$ cat src/rtl/uart_pkg.sv
// Shared constants and types for the UART transmit arbiter slice.
package uart_pkg;

  localparam int unsigned BYTE_W          = 8;
  localparam int unsigned CNT_W           = 8;
  localparam int unsigned TIMEOUT_DEFAULT = 16;

  typedef enum logic [1:0] {
    ST_IDLE    = 2'd0,
    ST_REQUEST = 2'd1,
    ST_SEND    = 2'd2
  } arb_state_e;

endpackage

$ cat src/rtl/uart_rr_pick.sv
// Round-robin picker: first requester strictly after `last`, wrapping modulo NUM_REQ.
module uart_rr_pick #(
  parameter int unsigned NUM_REQ = 4,
  parameter int unsigned IW      = $clog2(NUM_REQ)
) (
  input  logic [NUM_REQ-1:0] requests,
  input  logic [IW-1:0]      last,
  output logic [NUM_REQ-1:0] winner,
  output logic [IW-1:0]      index
);

  int unsigned k;
  logic        found;

  always_comb begin
    winner = '0;
    index  = '0;
    found  = 1'b0;
    k      = 0;
    for (int unsigned i = 1; i <= NUM_REQ; i++) begin
      k = (32'(last) + i) % NUM_REQ;
      if (!found && requests[IW'(k)]) begin
        found             = 1'b1;
        winner[IW'(k)]    = 1'b1;
        index             = IW'(k);
      end
    end
  end

endmodule

$ cat src/rtl/uart_tx_arbiter.sv
// Shares one UartTx between NUM_REQ byte requesters with round-robin fairness
// and a write/busy handshake timeout.
module uart_tx_arbiter
  import uart_pkg::*;
#(
  parameter int unsigned NUM_REQ = 4,
  parameter int unsigned TIMEOUT = TIMEOUT_DEFAULT
) (
  input  logic                      clock_i,
  input  logic                      reset_ni,
  input  logic [NUM_REQ-1:0]        req_i,
  input  logic [BYTE_W*NUM_REQ-1:0] data_i,
  output logic [NUM_REQ-1:0]        ack_o,
  output logic [NUM_REQ-1:0]        grant_o,
  output logic                      tx_write_o,
  output logic [BYTE_W-1:0]         tx_data_o,
  input  logic                      tx_busy_i,
  output logic                      busy_o,
  output logic                      err_o
);

  localparam int unsigned IW = $clog2(NUM_REQ);

  arb_state_e         state;
  logic [CNT_W-1:0]   cnt;
  logic [IW-1:0]      last;
  logic [NUM_REQ-1:0] pick_onehot;
  logic [IW-1:0]      pick_idx;
  logic [BYTE_W-1:0]  bytes [NUM_REQ];

  for (genvar g = 0; g < NUM_REQ; g++) begin : g_unpack
    assign bytes[g] = data_i[BYTE_W*g +: BYTE_W];
  end

  uart_rr_pick #(
    .NUM_REQ (NUM_REQ),
    .IW      (IW)
  ) u_pick (
    .requests (req_i),
    .last     (last),
    .winner   (pick_onehot),
    .index    (pick_idx)
  );

  // The pointer moves at grant time, so a timed-out requester is skipped next round.
  always_ff @(posedge clock_i or negedge reset_ni) begin
    if (!reset_ni) begin
      state      <= ST_IDLE;
      cnt        <= '0;
      last       <= IW'(NUM_REQ - 1);
      grant_o    <= '0;
      ack_o      <= '0;
      tx_write_o <= 1'b0;
      tx_data_o  <= 8'h00;
      busy_o     <= 1'b0;
      err_o      <= 1'b0;
    end else begin
      ack_o <= '0;
      err_o <= 1'b0;
      unique case (state)
        ST_IDLE: begin
          if (|req_i && !tx_busy_i) begin
            state      <= ST_REQUEST;
            grant_o    <= pick_onehot;
            ack_o      <= pick_onehot;
            tx_data_o  <= bytes[pick_idx];
            last       <= pick_idx;
            tx_write_o <= 1'b1;
            busy_o     <= 1'b1;
            cnt        <= '0;
          end
        end
        ST_REQUEST: begin
          if (tx_busy_i) begin
            state      <= ST_SEND;
            tx_write_o <= 1'b0;
          end else if (cnt == CNT_W'(TIMEOUT - 1)) begin
            state      <= ST_IDLE;
            err_o      <= 1'b1;
            grant_o    <= '0;
            tx_write_o <= 1'b0;
            busy_o     <= 1'b0;
          end else begin
            cnt <= cnt + CNT_W'(1);
          end
        end
        ST_SEND: begin
          if (!tx_busy_i) begin
            state   <= ST_IDLE;
            grant_o <= '0;
            busy_o  <= 1'b0;
          end
        end
        default: begin
          state      <= ST_IDLE;
          grant_o    <= '0;
          tx_write_o <= 1'b0;
          busy_o     <= 1'b0;
        end
      endcase
    end
  end

endmodule

$ cat config.mk
export PLATFORM = ihp-sg13g2
export DESIGN_NAME = uart_tx_arbiter
export DESIGN_NICKNAME = d
export VERILOG_FILES = /design/src/rtl/uart_pkg.sv /design/src/rtl/uart_rr_pick.sv /design/src/rtl/uart_tx_arbiter.sv
export SDC_FILE = /design/constraint.sdc
export NUM_CORES = 1
export LEC_CHECK = 0
export ABC_AREA = 1
export BUFFER_PORTS_ARGS = -buffer_cell sg13g2_buf_2
export CORE_UTILIZATION = 50
export CTS_BUF_LIST = sg13g2_buf_4 sg13g2_buf_8
export DETAILED_ROUTE_END_ITERATION = 12
export HOLD_SLACK_MARGIN = 0.12
export PLACE_DENSITY = 0.87
export SYNTH_ARGS = -nofsm -noshare
export SYNTH_HDL_FRONTEND = slang
export SYNTH_SLANG_ARGS = --single-unit
export TNS_END_PERCENT = 50
$ cat constraint.sdc
create_clock -name clock_i -period 1.5 [get_ports clock_i]
set_input_delay 0.15 -clock clock_i [delete_from_list [all_inputs] [get_ports clock_i]]
set_output_delay 0.15 -clock clock_i [all_outputs]
set_load 0.005 [all_outputs]
# Yosys cells after proc, flatten, opt, wreduce, memory -nomap -nowiden
# Index checks and enable logic that the tools add are counted.
# W data, S select, Z words.
# classes
n_addsub	5
n_lt_le_gt_ge	9
eq_ne	9
mux	56
n_bitwise	5
n_reduce_logical	20
# op_table
cell	n
$mux W4	10
$mux W8	5
$mux W1	19
$bmux W8 S2	1
$mux W2	8
$pmux W8 S2	1
$lt A2 B3 Y1 const B	4
$or A4 B4 Y4	3
$pmux W4 S3	1
$ne A2 B2 Y1 const B	5
$add A8 B1 Y8 const B	1
$bmux W1 S2	4
$demux W1 S2	4
$eq A8 B4 Y1 const B	1
$ge A2 B1 Y1 const B	4
$logic_and A1 B1 Y1	8
$reduce_and A4 Y1	2
$pmux W1 S3	2
$pmux W2 S3	1
$reduce_and A3 Y1	2
$add A2 B1 Y2 const B	2
$add A2 B2 Y2 const B	2
$logic_not A1 Y1	4
$reduce_or A4 Y1	1
other kinds (9)	9
# word_totals
register_bits	31
input_bits	39
out_inout_bits	19
elab_cells	113

# Longest topological paths before layout
# Gate-level depths: netlist of the first run.
# depth
depth_word	17
ltp_mapped	17
depth_no_buf	16

# Modules after synthesis
# Synthesis of the first run repeated with hierarchy kept, for this count alone.
# hier_totals
cells_unflattened	279
area_unflattened_um2	3650.6
# by_module_without_submodules
module	instances	cells_each	area_each_um2	seq_area_each_um2
uart_tx_arbiter	1	199	2937.5	1518.7
uart_rr_pick	1	80	713.1	0.0

# Worst setup path before layout of the first run
# OpenSTA, ideal clock, no wires.
# synth_timing
path_kind	flip-flop to flip-flop
from	reg last[0]
to	reg tx_data_o[6]
arrival_ns	1.145
setup_slack_ns	0.236
stages_incl_launch_ff	14
path_buffers	2
synth_period_minus_slack_ns	1.264
path_cell_list	dfrbpq_1 buf_8 xnor2_1 nor2_1 nor2_2 nand3_1 nand2_1 nand2_1 nand2_2 buf_4 nand2_1 o21ai_1 nand2_1 nand3_1
# synth_via
elab_chain_cells	17
word_cells_on_any_way	29
classes_between	4 x add/sub; 18 x mux; 1 x bitwise; 6 x reduce/logical
# synth_rtl
item	line	source
start: declaration	uart_tx_arbiter.sv:26	logic [IW-1:0] last;
start signal: assignment	uart_tx_arbiter.sv:50	last <= IW'(NUM_REQ - 1);
start signal: assignment	uart_tx_arbiter.sv:67	last <= pick_idx;
$add A2 B1 Y2	uart_rr_pick.sv:21	k = (32'(last) + i) % NUM_REQ;
$bmux W1 S2	uart_rr_pick.sv:22	if (!found && requests[IW'(k)]) begin
$mux W1 (implied by the code)	uart_rr_pick.sv:22	
$mux W1	uart_rr_pick.sv:22	
$logic_not A1 Y1	uart_rr_pick.sv:22	
$logic_and A1 B1 Y1	uart_rr_pick.sv:22	
$mux W1	uart_rr_pick.sv:22	
$logic_not A1 Y1	uart_rr_pick.sv:22	
$logic_and A1 B1 Y1	uart_rr_pick.sv:22	
$mux W1	uart_rr_pick.sv:22	
$logic_not A1 Y1	uart_rr_pick.sv:22	
$logic_and A1 B1 Y1	uart_rr_pick.sv:22	
$mux W2 (*)	uart_rr_pick.sv:22	
$not A2 Y3 (implied by the code) (*)	uart_tx_arbiter.sv:66	tx_data_o <= bytes[pick_idx];
$bmux W8 S2 (*)	uart_tx_arbiter.sv:66	
$mux W8 (implied by the code) (*) (2 in series)	uart_tx_arbiter.sv:66	
end signal: assignment	uart_tx_arbiter.sv:66	
end: declaration	uart_tx_arbiter.sv:16	output logic [BYTE_W-1:0] tx_data_o,
# Mark *: on every way between the ends. The rest lies on a longest branch, timed or not. The select of a mux whose other input is x is not followed.
# A chain may end at the register's enable or synchronous reset.

# Worst setup path in the final report of the first run
# layout_timing
from	reg last[0]
to	reg tx_data_o[2]
# Same word-level chain as after synthesis.

==> flow_summary.toml, run 1 <==
[status]
status = "finished, final reports clean"

[routing]
viasPerCell = 5.39
wl_per_cell_um = 19.7
drt-total-wl_mm = 7.47
wl_metal3_mm = 3.32
dr.pass1.iters = 4
via_count = 2044
maxUsedRoutingLayer = "Metal4"
drc_errors = 0
drtIter0Drc = 70
ant_nets = 0
drt-metal2-wl_mm = 3.84
dr_wl_metal4_um = 306

[die]
dieArea_um2 = 14300
rows = 21
start_util_pct = 53.6
core-area_um2 = 6670
die_x_um = 120
die_h_um = 120
pin_count = 58
nWellTaps = 0

[final_layout]
final_util_pct = 67.6
drive_gt1_share_pct = 29.6
multi_input_area_um2 = 1730
fillCellCount = 356
final_nets = 419
diodes = 0
seqCellArea_um2 = 1520
area_growth_pct = 26.1

[worst_setup_path]
worstPathRequired_ns = 1.59
worstSetupEndpointType = "register"
path_max_fanout = 8
critPathArrivalTime_ns = 1.51
ff2ff_setup_slack_ns = 0.08
cp-start-kind = "register"
reg2reg_to = "tx_data_o[2]"
worstSetupPathType = "reg2reg"
rr_startpoint = "last[0]"
reg2regPathDepth = 17

[clocking]
cts_buffers = 9
clk_latency_ns = 0.22
clk_pin_slew_ns = 0.04
htree_levels = 3
clock_sinks = 31
clockBufferDepth = 2
cts_root_buf = "buf_4"
cts_tree = "built"

[global_routing]
antenna_found_initial = 0
grt_pass1_vias = 2189
grt-ovfl-total = 0
grt_max_degree = 9
grt_pass1_wl_mm = 12.0
grt_usage_pct = 7.39

[hold_path]
hold_path.class = "in2async"

[yosys]
yosys-top-cells-count = "73 x nand2_1, 48 x inv_1, 36 x nor2_1, 33 x nand3_1, 31 x dfrbpq_1"
seq_area_frac_synth_pct = 42.5
synth_top_cell_by_area = "dfrbpq_1"
synth-seq-cells = 31
syn_nets = 328
syn_area_per_cell_um2 = 12.4
netlist_instances = 289
netlist_top_cells_area = "dfrbpq_1 42%, nand2_1 15%, nand3_1 8.4%"
synth_area_um2 = 3570
synth.most_common_cell = "nand2_1"
yosysUniqueCellTypes = 22
yosysTopAreaCellShare_pct = 42.5
ys.flop_type = "dfrbpq_1"
yosysWarnings = 1

[placed_design]
place_congestion = 0.546
dpl.hpwl_mm = 5.90
io_buffers = 57

[power_and_ir_drop]
powerDensity_nw_per_um2 = 926
vdd_drop_max_uv = 16700
power.leakage_nw = 158

[timing]
setup_viol = 0
final_hold_viol_count = 0
min_period_over_period_pct = 94.7
fin_worst_skew_ns = 0.00516
drv_fanout = 0
maxSlewViolCount = 0
relSlewSlack_pct = 91.6
fin_crit_ns = 1.42
fin_setup_tns_ns = 0
fmax_mhz = 704
worst_slew_pin_slew_ns = 0.211

[flow_run]
drv_cap = 0
## flip-flops by register name, summed over array words and instances, names as in the netlist
| signal | cells |
|---|---|
| cnt | 8 |
| tx_data_o | 8 |
| ack_o | 4 |
| grant_o | 4 |
| last | 2 |
| state | 2 |
| busy_o | 1 |
| err_o | 1 |
| tx_write_o | 1 |
## metrics by stage
stage          setup slack (ns)  hold slack, ns  cell area [µm²]  power [mW]  std cells
6_report                 0.0801           0.168             4510        4.17        379
5_1_grt                 -0.0600           0.155             4510        4.53        379
4_1_cts                  0.0161           0.165             4370        3.95        377
3_5_place_dp             -0.197           0.286             4190        3.49        363
2_1_floorplan             0.236           0.209             3570        2.94        289
3_3_place_gp           -0.00357           0.286             4190        3.42        362
## area by class of cell
cell class	count	share of cell area (%)
multi-input cells	198	38.4
flip-flops and latches	31	33.8
repair buffers	88	18.4
inverters	52	6.44
clock buffers	9	2.90
clock inverters	1	0.121
## worst max-delay path, cell delays in order (launching register included)
cell	delay (ns)
dfrbpq_2	0.23
buf_8	0.10
nand2_1	0.06
nand2_2	0.06
inv_1	0.04
nand2_1	0.04
nand2_2	0.07
nor2_2	0.07
nand2_2	0.07
inv_2	0.04
nand2_2	0.06
nand2_2	0.06
buf_4	0.10
buf_4	0.10
nand2_1	0.05
o21ai_1	0.04
nand2_1	0.06
nand3_1	0.05
## cell usage in the layout (no fill, tap or decap)
master and instances:
inv_1 49, a221oi_1 2, a21o_1 4, buf_1 18, nand3b_1 1, nor2_1 24, dfrbpq_2 2, nand2_1 62
nand3_1 33, a21oi_1 16, dlygate4sd3_1 1, nand2b_1 11, xnor2_1 1, dfrbpq_1 29, a22oi_1 2, buf_4 14
nand4_1 1, buf_2 62, nor2_2 16, nor3_1 4, nand2_2 12, o21ai_1 9, buf_8 2, inv_2 4
## worst max path at each step
stage / from / to / slack (ns)
floorplan: last[0] / tx_data_o[6] / 0.24
global placement: last[0] / tx_data_o[1] / -0.004
detailed placement: last[0] / tx_data_o[2] / -0.20
CTS: last[0] / tx_data_o[6] / 0.02
global route: last[0] / tx_data_o[7] / -0.06
finish: last[0] / tx_data_o[2] / 0.08
## power breakdown
part	internal, mW	switching (mW)	total [mW]
registers	1.51	0.110	1.62
clock network	0.221	0.189	0.410
logic	0.928	1.22	2.15
total	2.65	1.52	4.17
## logic make-up after synthesis
family | after synthesis | synth area share [%]
xor gates and xnor gates | 1 | 0.406
AOI/OAI and AO/OA | 33 | 9.19
DFF | 31 | 42.5
buffers and inverters | 60 | 11.4
and+or+nand+nor | 164 | 36.5
## what timing repair did
action,CTS,global route
pin swaps,1,2
resized for setup,3,30
hold buffers,1,0
setup buffers,3,2
setup endpoints to repair,8,15
hold endpoints to repair,1,0
## per-layer routing
metal / GRT usage [%] / up-vias
Metal2: 17.4 / 889
Metal5: 0 / -
Metal3: 12.2 / 54
Metal4: 0.732 / 0
Metal1: - / 1101
No activity file was read; power rests on OpenSTA's default activity.
==> inputs of run 2 (changes only) <==
- ABC_AREA: 1 -> default
==> run 2 against run 1 <==
Effect of this change: non-clock buffer count shrank 3; total power down 26%; die area up 4.0%; register-to-register slack improved by 0.09 ns; combinational power is 51% lower; clock skew about the same; utilization fell by 6.5 points; largest cell class unchanged.
==> flow_summary.toml, run 2 <==
[clocking]
clk_pin_slew_ns = 0.04
postCtsSetupBuffers = 0
cts_buffers = 9
post_cts_resized = 0
postCtsHoldBufs = 0
cts_tree = "built"
clk_latency_ns = 0.21
cts_root_buf = "buf_4"
htree_levels = 3
clockBufferDepth = 2
clock_sinks = 31

[final_layout]
area_growth_pct = 16.2
seqCellArea_um2 = 1520
diodes = 0
multi_input_area_um2 = 1970
final_common_cell = "buf_2"
top_regs = "cnt (8), tx_data_o (8)"
mostFrequentLayoutCells = "59 x buf_2, 50 x o21ai_1, 31 x dfrbpq_1"
drive_gt1_share_pct = 23.1
fillCellCount = 393
final_nets = 374

[global_routing]
grt_max_degree = 9
grt-ovfl-total = 0
grt_pass1_vias = 2122
grt_pass1_wl_mm = 13.2
antenna_found_initial = 0
grt_usage_pct = 7.86

[worst_setup_path]
path_max_fanout = 8
crit_family = "simple AND/OR/NAND/NOR gates"
worstPathRequired_ns = 1.59
ff2ff_setup_slack_ns = 0.17
cp-start-kind = "register"
reg2reg_to = "tx_data_o[3]"
worstSetupPathType = "reg2reg"
cpPeakStageDelay_ns = 0.38
slowest_stage = "nor4_2"
rr_startpoint = "state[1]"
reg2regPathDepth = 6
worst-path-stages = 6
worst-path-buf-inv = 2
critPathArrivalTime_ns = 1.42
worstSetupEndpointType = "register"
cp_cell_sequence = "nor4_2 > buf_8 > buf_1 > nand2_1 > or3_1 > nand4_1"

[die]
die_h_um = 122
rows = 22
start_util_pct = 52.6
pin_count = 58
die_x_um = 122
dieArea_um2 = 14900
nWellTaps = 0
core-area_um2 = 7190

[timing]
setup_viol = 0
fmax_mhz = 750
maxSlewViolCount = 0
rsz0062_at_grt = "false"
relSlewSlack_pct = 84.3
drv_fanout = 0
fin_crit_ns = 1.33
fin_worst_skew_ns = 0.00507
min_period_over_period_pct = 88.9
worst_slew_pin_slew_ns = 0.394
fin_setup_tns_ns = 0
fin_ws_ns = 0.167
final_hold_viol_count = 0

[yosys]
syn_area_per_cell_um2 = 14.6
synth-seq-cells = 31
yosys-top-cells-count = "50 x o21ai_1, 31 x dfrbpq_1, 23 x nand2_1, 19 x nand3_1, 17 x nand4_1"
synth.most_common_cell = "o21ai_1"
netlist_top_cells_area = "dfrbpq_1 40%, o21ai_1 12%, nand4_1 4.9%"
synth_area_um2 = 3780
synth_top_cell_by_area = "dfrbpq_1"
ys.flop_type = "dfrbpq_1"
seq_area_frac_synth_pct = 40.2
yosysTopAreaCellShare_pct = 40.2
yosysUniqueCellTypes = 33
syn_nets = 298
yosysWarnings = 1
netlist_instances = 259

[power_and_ir_drop]
sequentialPowerShare_pct = 52.4
pwr-share-comb_pct = 34.4
vdd_drop_max_uv = 3490
power.share.clock_pct = 13.2
netSwitchingFraction_pct = 29.7
powerDensity_nw_per_um2 = 699
power.leakage_nw = 198
p_sw_mw = 0.912
p_int_mw = 2.16

[hold_path]
whs_path_depth = 2
hold_end = "err_o"
hp-start = "tx_busy_i"
hold_path.class = "in2reg"

[routing]
via_count = 2141
drc_errors = 0
wl_per_cell_um = 25.2
viasPerCell = 6.41
dr.pass1.iters = 4
ant_nets = 0
drt-total-wl_mm = 8.43
drtIter0Drc = 164

[placed_design]
place_congestion = 0.514
pre_cts_slack_ns = 0.130
io_buffers = 57
dpl.hpwl_mm = 6.70

[status]
status = "finished, final reports clean"

[flow_run]
drv_cap = 0
-- run 2: changes by cell type in the layout (fill, tap and decap cells not counted), moves of 15 or more --
cell     change
o21ai_1     +41
inv_1       -43
nand4_1     +16
nand2_1     -39
nor2_1      -15
-- run 2: power by group through the flow --
stage,sequential (mW),clock [mW],combinational [mW]
6_report,1.61,0.406,1.06
3_5_place_dp,1.62,0,1.05
2_1_floorplan,1.58,0,0.731
3_3_place_gp,1.61,0,1.01
5_1_grt,1.63,0.446,1.17
4_1_cts,1.61,0.407,1.05
-- run 2: worst max-delay path by stage --
stage	from	to	slack, ns
6_report	state[1]	tx_data_o[3]	0.17
5_1_grt	cnt[0]	busy_o	0.09
4_1_cts	state[0]	tx_data_o[3]	0.17
3_5_place_dp	req_i[2]	tx_data_o[3]	0.13
3_3_place_gp	req_i[2]	tx_data_o[0]	0.22
2_1_floorplan	last[0]	tx_data_o[1]	0.30
-- run 2: per-layer routing --
metal	GRT usage, %	routed length, µm	vias to the layer above
Metal4	0	360	0
Metal1	-	-	1103
Metal2	20.6	4390	965
Metal3	11.9	3680	73
Metal5	0	0	-
-- run 2: layout make-up --
type	count	share of cell area [%]
clock inverters	1	0.124
inverters	5	0.620
flip-flops and latches	31	34.6
clock buffers	9	2.98
repair buffers	85	16.9
multi-input cells	203	44.8
-- run 2: cell families (layout without fill, tap and decap cells) --
family | after synthesis | after routing | share of synthesized area, %
muxes | 2 | 2 | 0.961
buffers and inverters | 25 | 100 | 7.68
DFF | 31 | 31 | 40.2
xor gates and xnor gates | 1 | 1 | 0.384
and+or+nand+nor | 125 | 125 | 31.8
AOI/OAI and AO/OA | 75 | 75 | 19.0
-- run 2: worst register-to-register path: stages, from the launching register on --
cell	delay, ns
dfrbpq_1	0.23
nor4_2	0.38
buf_8	0.18
buf_1	0.15
nand2_1	0.09
or3_1	0.14
nand4_1	0.04
-- run 2: stage by stage --
stage	hold slack [ns]	util, %	cells	cell area [µm²]	power (mW)
after floorplan	0.209	-	259	3780	2.31
after CTS	0.129	61.1	334	4390	3.07
after global routing	0.126	61.1	334	4390	3.25
final	0.132	61.1	334	4390	3.07
after detailed placement	0.289	59.2	324	4250	2.66
after global placement	0.284	59.2	324	4250	2.62
==> inputs of run 3 (changes only) <==
- BUFFER_PORTS_ARGS: -buffer_cell sg13g2_buf_2 -> default
- CORE_UTILIZATION: 50 -> 65
- DONT_BUFFER_PORTS: default -> 1
- PLACE_DENSITY: 0.87 -> 0.95
- RECOVER_POWER: default -> 50
==> run 3 against run 2 <==
Effect of this change: register-to-register slack improved by 0.07 ns; combinational power down 15%; die area shrank 17%; worst setup slack got worse by 0.042 ns; critical path depth is 1 lower; critical path type is now in2async; critical endpoint is now grant_o[1]; largest power group unchanged.
==> flow_summary.toml, run 3 (synthesis results as in run 2) <==
[worst_setup_path]
slowest_stage = "dlygate4sd3_1"
path_max_fanout = 8
cp_cell_sequence = "dlygate4sd3_1 > buf_1 > buf_1 > buf_1 > buf_1"
cp-start-kind = "input pin"
crit_top_cell = "buf_1"
worstPathRequired_ns = 1.53
critPathArrivalTime_ns = 1.41
crit_family = "buffers and inverters"
worstSetupPathType = "in2async"
worst-path-buf-inv = 5
worstSetupEndpointType = "async pin"
cpPeakStageDelay_ns = 0.35

[hold_path]
hold_path.class = "in2reg"

[routing]
dr.pass1.iters = 4
viasPerCell = 7.33
wl_per_cell_um = 29.1
ant_nets = 0
via_count = 2134
drc_errors = 0
drtIter0Drc = 147
drt-total-wl_mm = 8.48

[power_and_ir_drop]
vdd_drop_max_uv = 7460
power.leakage_nw = 112
powerDensity_nw_per_um2 = 718

[die]
rows = 19
die_x_um = 111
core-area_um2 = 5450
nWellTaps = 0
die_h_um = 111
dieArea_um2 = 12400
pin_count = 58
start_util_pct = 69.4

[clocking]
clk_pin_slew_ns = 0.03
htree_levels = 3
post_cts_resized = 0
cts_root_buf = "buf_4"
clk_latency_ns = 0.21
clockBufferDepth = 2
cts_tree = "built"
cts_buffers = 9
clock_sinks = 31

[placed_design]
io_buffers = 0
place_congestion = 0.489
dpl.hpwl_mm = 5.89

[timing]
fin_crit_ns = 1.37
final_hold_viol_count = 0
drv_fanout = 0
fmax_mhz = 727
min_period_over_period_pct = 91.6
fin_setup_tns_ns = 0
setup_viol = 0
worst_slew_pin_slew_ns = 0.337
rsz0062_at_grt = "false"
fin_hold_ws_ns = 0.127
relSlewSlack_pct = 86.6
maxSlewViolCount = 0
fin_worst_skew_ns = 0.00757

[final_layout]
final_util_pct = 75.0
top_regs = "cnt (8), tx_data_o (8)"
diodes = 0
area_growth_pct = 8.07
final_nets = 331
mostFrequentLayoutCells = "50 x o21ai_1, 31 x dfrbpq_1, 28 x buf_1"
drive_gt1_share_pct = 5.84
final_common_cell = "o21ai_1"

[global_routing]
grt_max_degree = 32
antenna_found_initial = 0
grt_pass1_wl_mm = 12.8
grt-ovfl-total = 0
grt_usage_pct = 9.46
grt_pass1_vias = 1938

[flow_run]
drv_cap = 0

[status]
status = "finished, final reports clean"
## run 3: through the flow
stage | std cells | instance area (µm²) | setup WS, ns | power, mW
2_1_floorplan | 259 | 3780 | 0.301 | 2.31
3_3_place_gp | 262 | 3680 | 0.321 | 2.43
3_5_place_dp | 262 | 3680 | 0.311 | 2.47
4_1_cts | 286 | 4050 | 0.175 | 2.92
5_1_grt | 291 | 4080 | 0.0601 | 3.10
6_report | 291 | 4080 | 0.125 | 2.93
## run 3: what timing repair did
item,4_1_cts,5_1_grt
hold endpoints to repair,48,0
hold buffers,14,0
setup buffers,0,0
endpoints found under the setup margin,0,0
## run 3: worst paths after layout
check	startpoint	end	slack, ns	cells after the start
worst max-delay path	reset_ni	grant_o[1]	0.13	5
worst min-delay path	req_i[2]	ack_o[3]	0.13	2
worst max register to register	state[1]	tx_data_o[3]	0.24	5
worst min register to register	cnt[3]	cnt[3]	0.31	1
max in group clock_i	tx_busy_i	tx_data_o[3]	0.13	6
min in group asynchronous	reset_ni	tx_data_o[6]	0.61	2
## run 3: area by class of cell
| type | count | area [µm²] |
|---|---|---|
| Multi-Input combinational cell | 203 | 1970 |
| Sequential cell | 31 | 1520 |
| Fill cell | 240 | 1360 |
| Timing Repair Buffer | 42 | 432 |
| Clock buffer | 9 | 131 |
| Inverter | 5 | 27.2 |
| Clock inverter | 1 | 5.44 |
## run 3: metal layers
layer / wire length [µm] / vias to the layer above / GRT usage, % / share of wire (%)
Metal1: - / 1015 / - / -
Metal5: 22 / - / 0 / 0.26
Metal4: 740 / 2 / 0.389 / 8.7
Metal2: 4330 / 1003 / 26.9 / 51
Metal3: 3390 / 114 / 12.5 / 40
## run 3: power breakdown
part	internal [mW]	switching (mW)
logic	0.355	0.542
registers	1.48	0.149
clock network	0.221	0.188
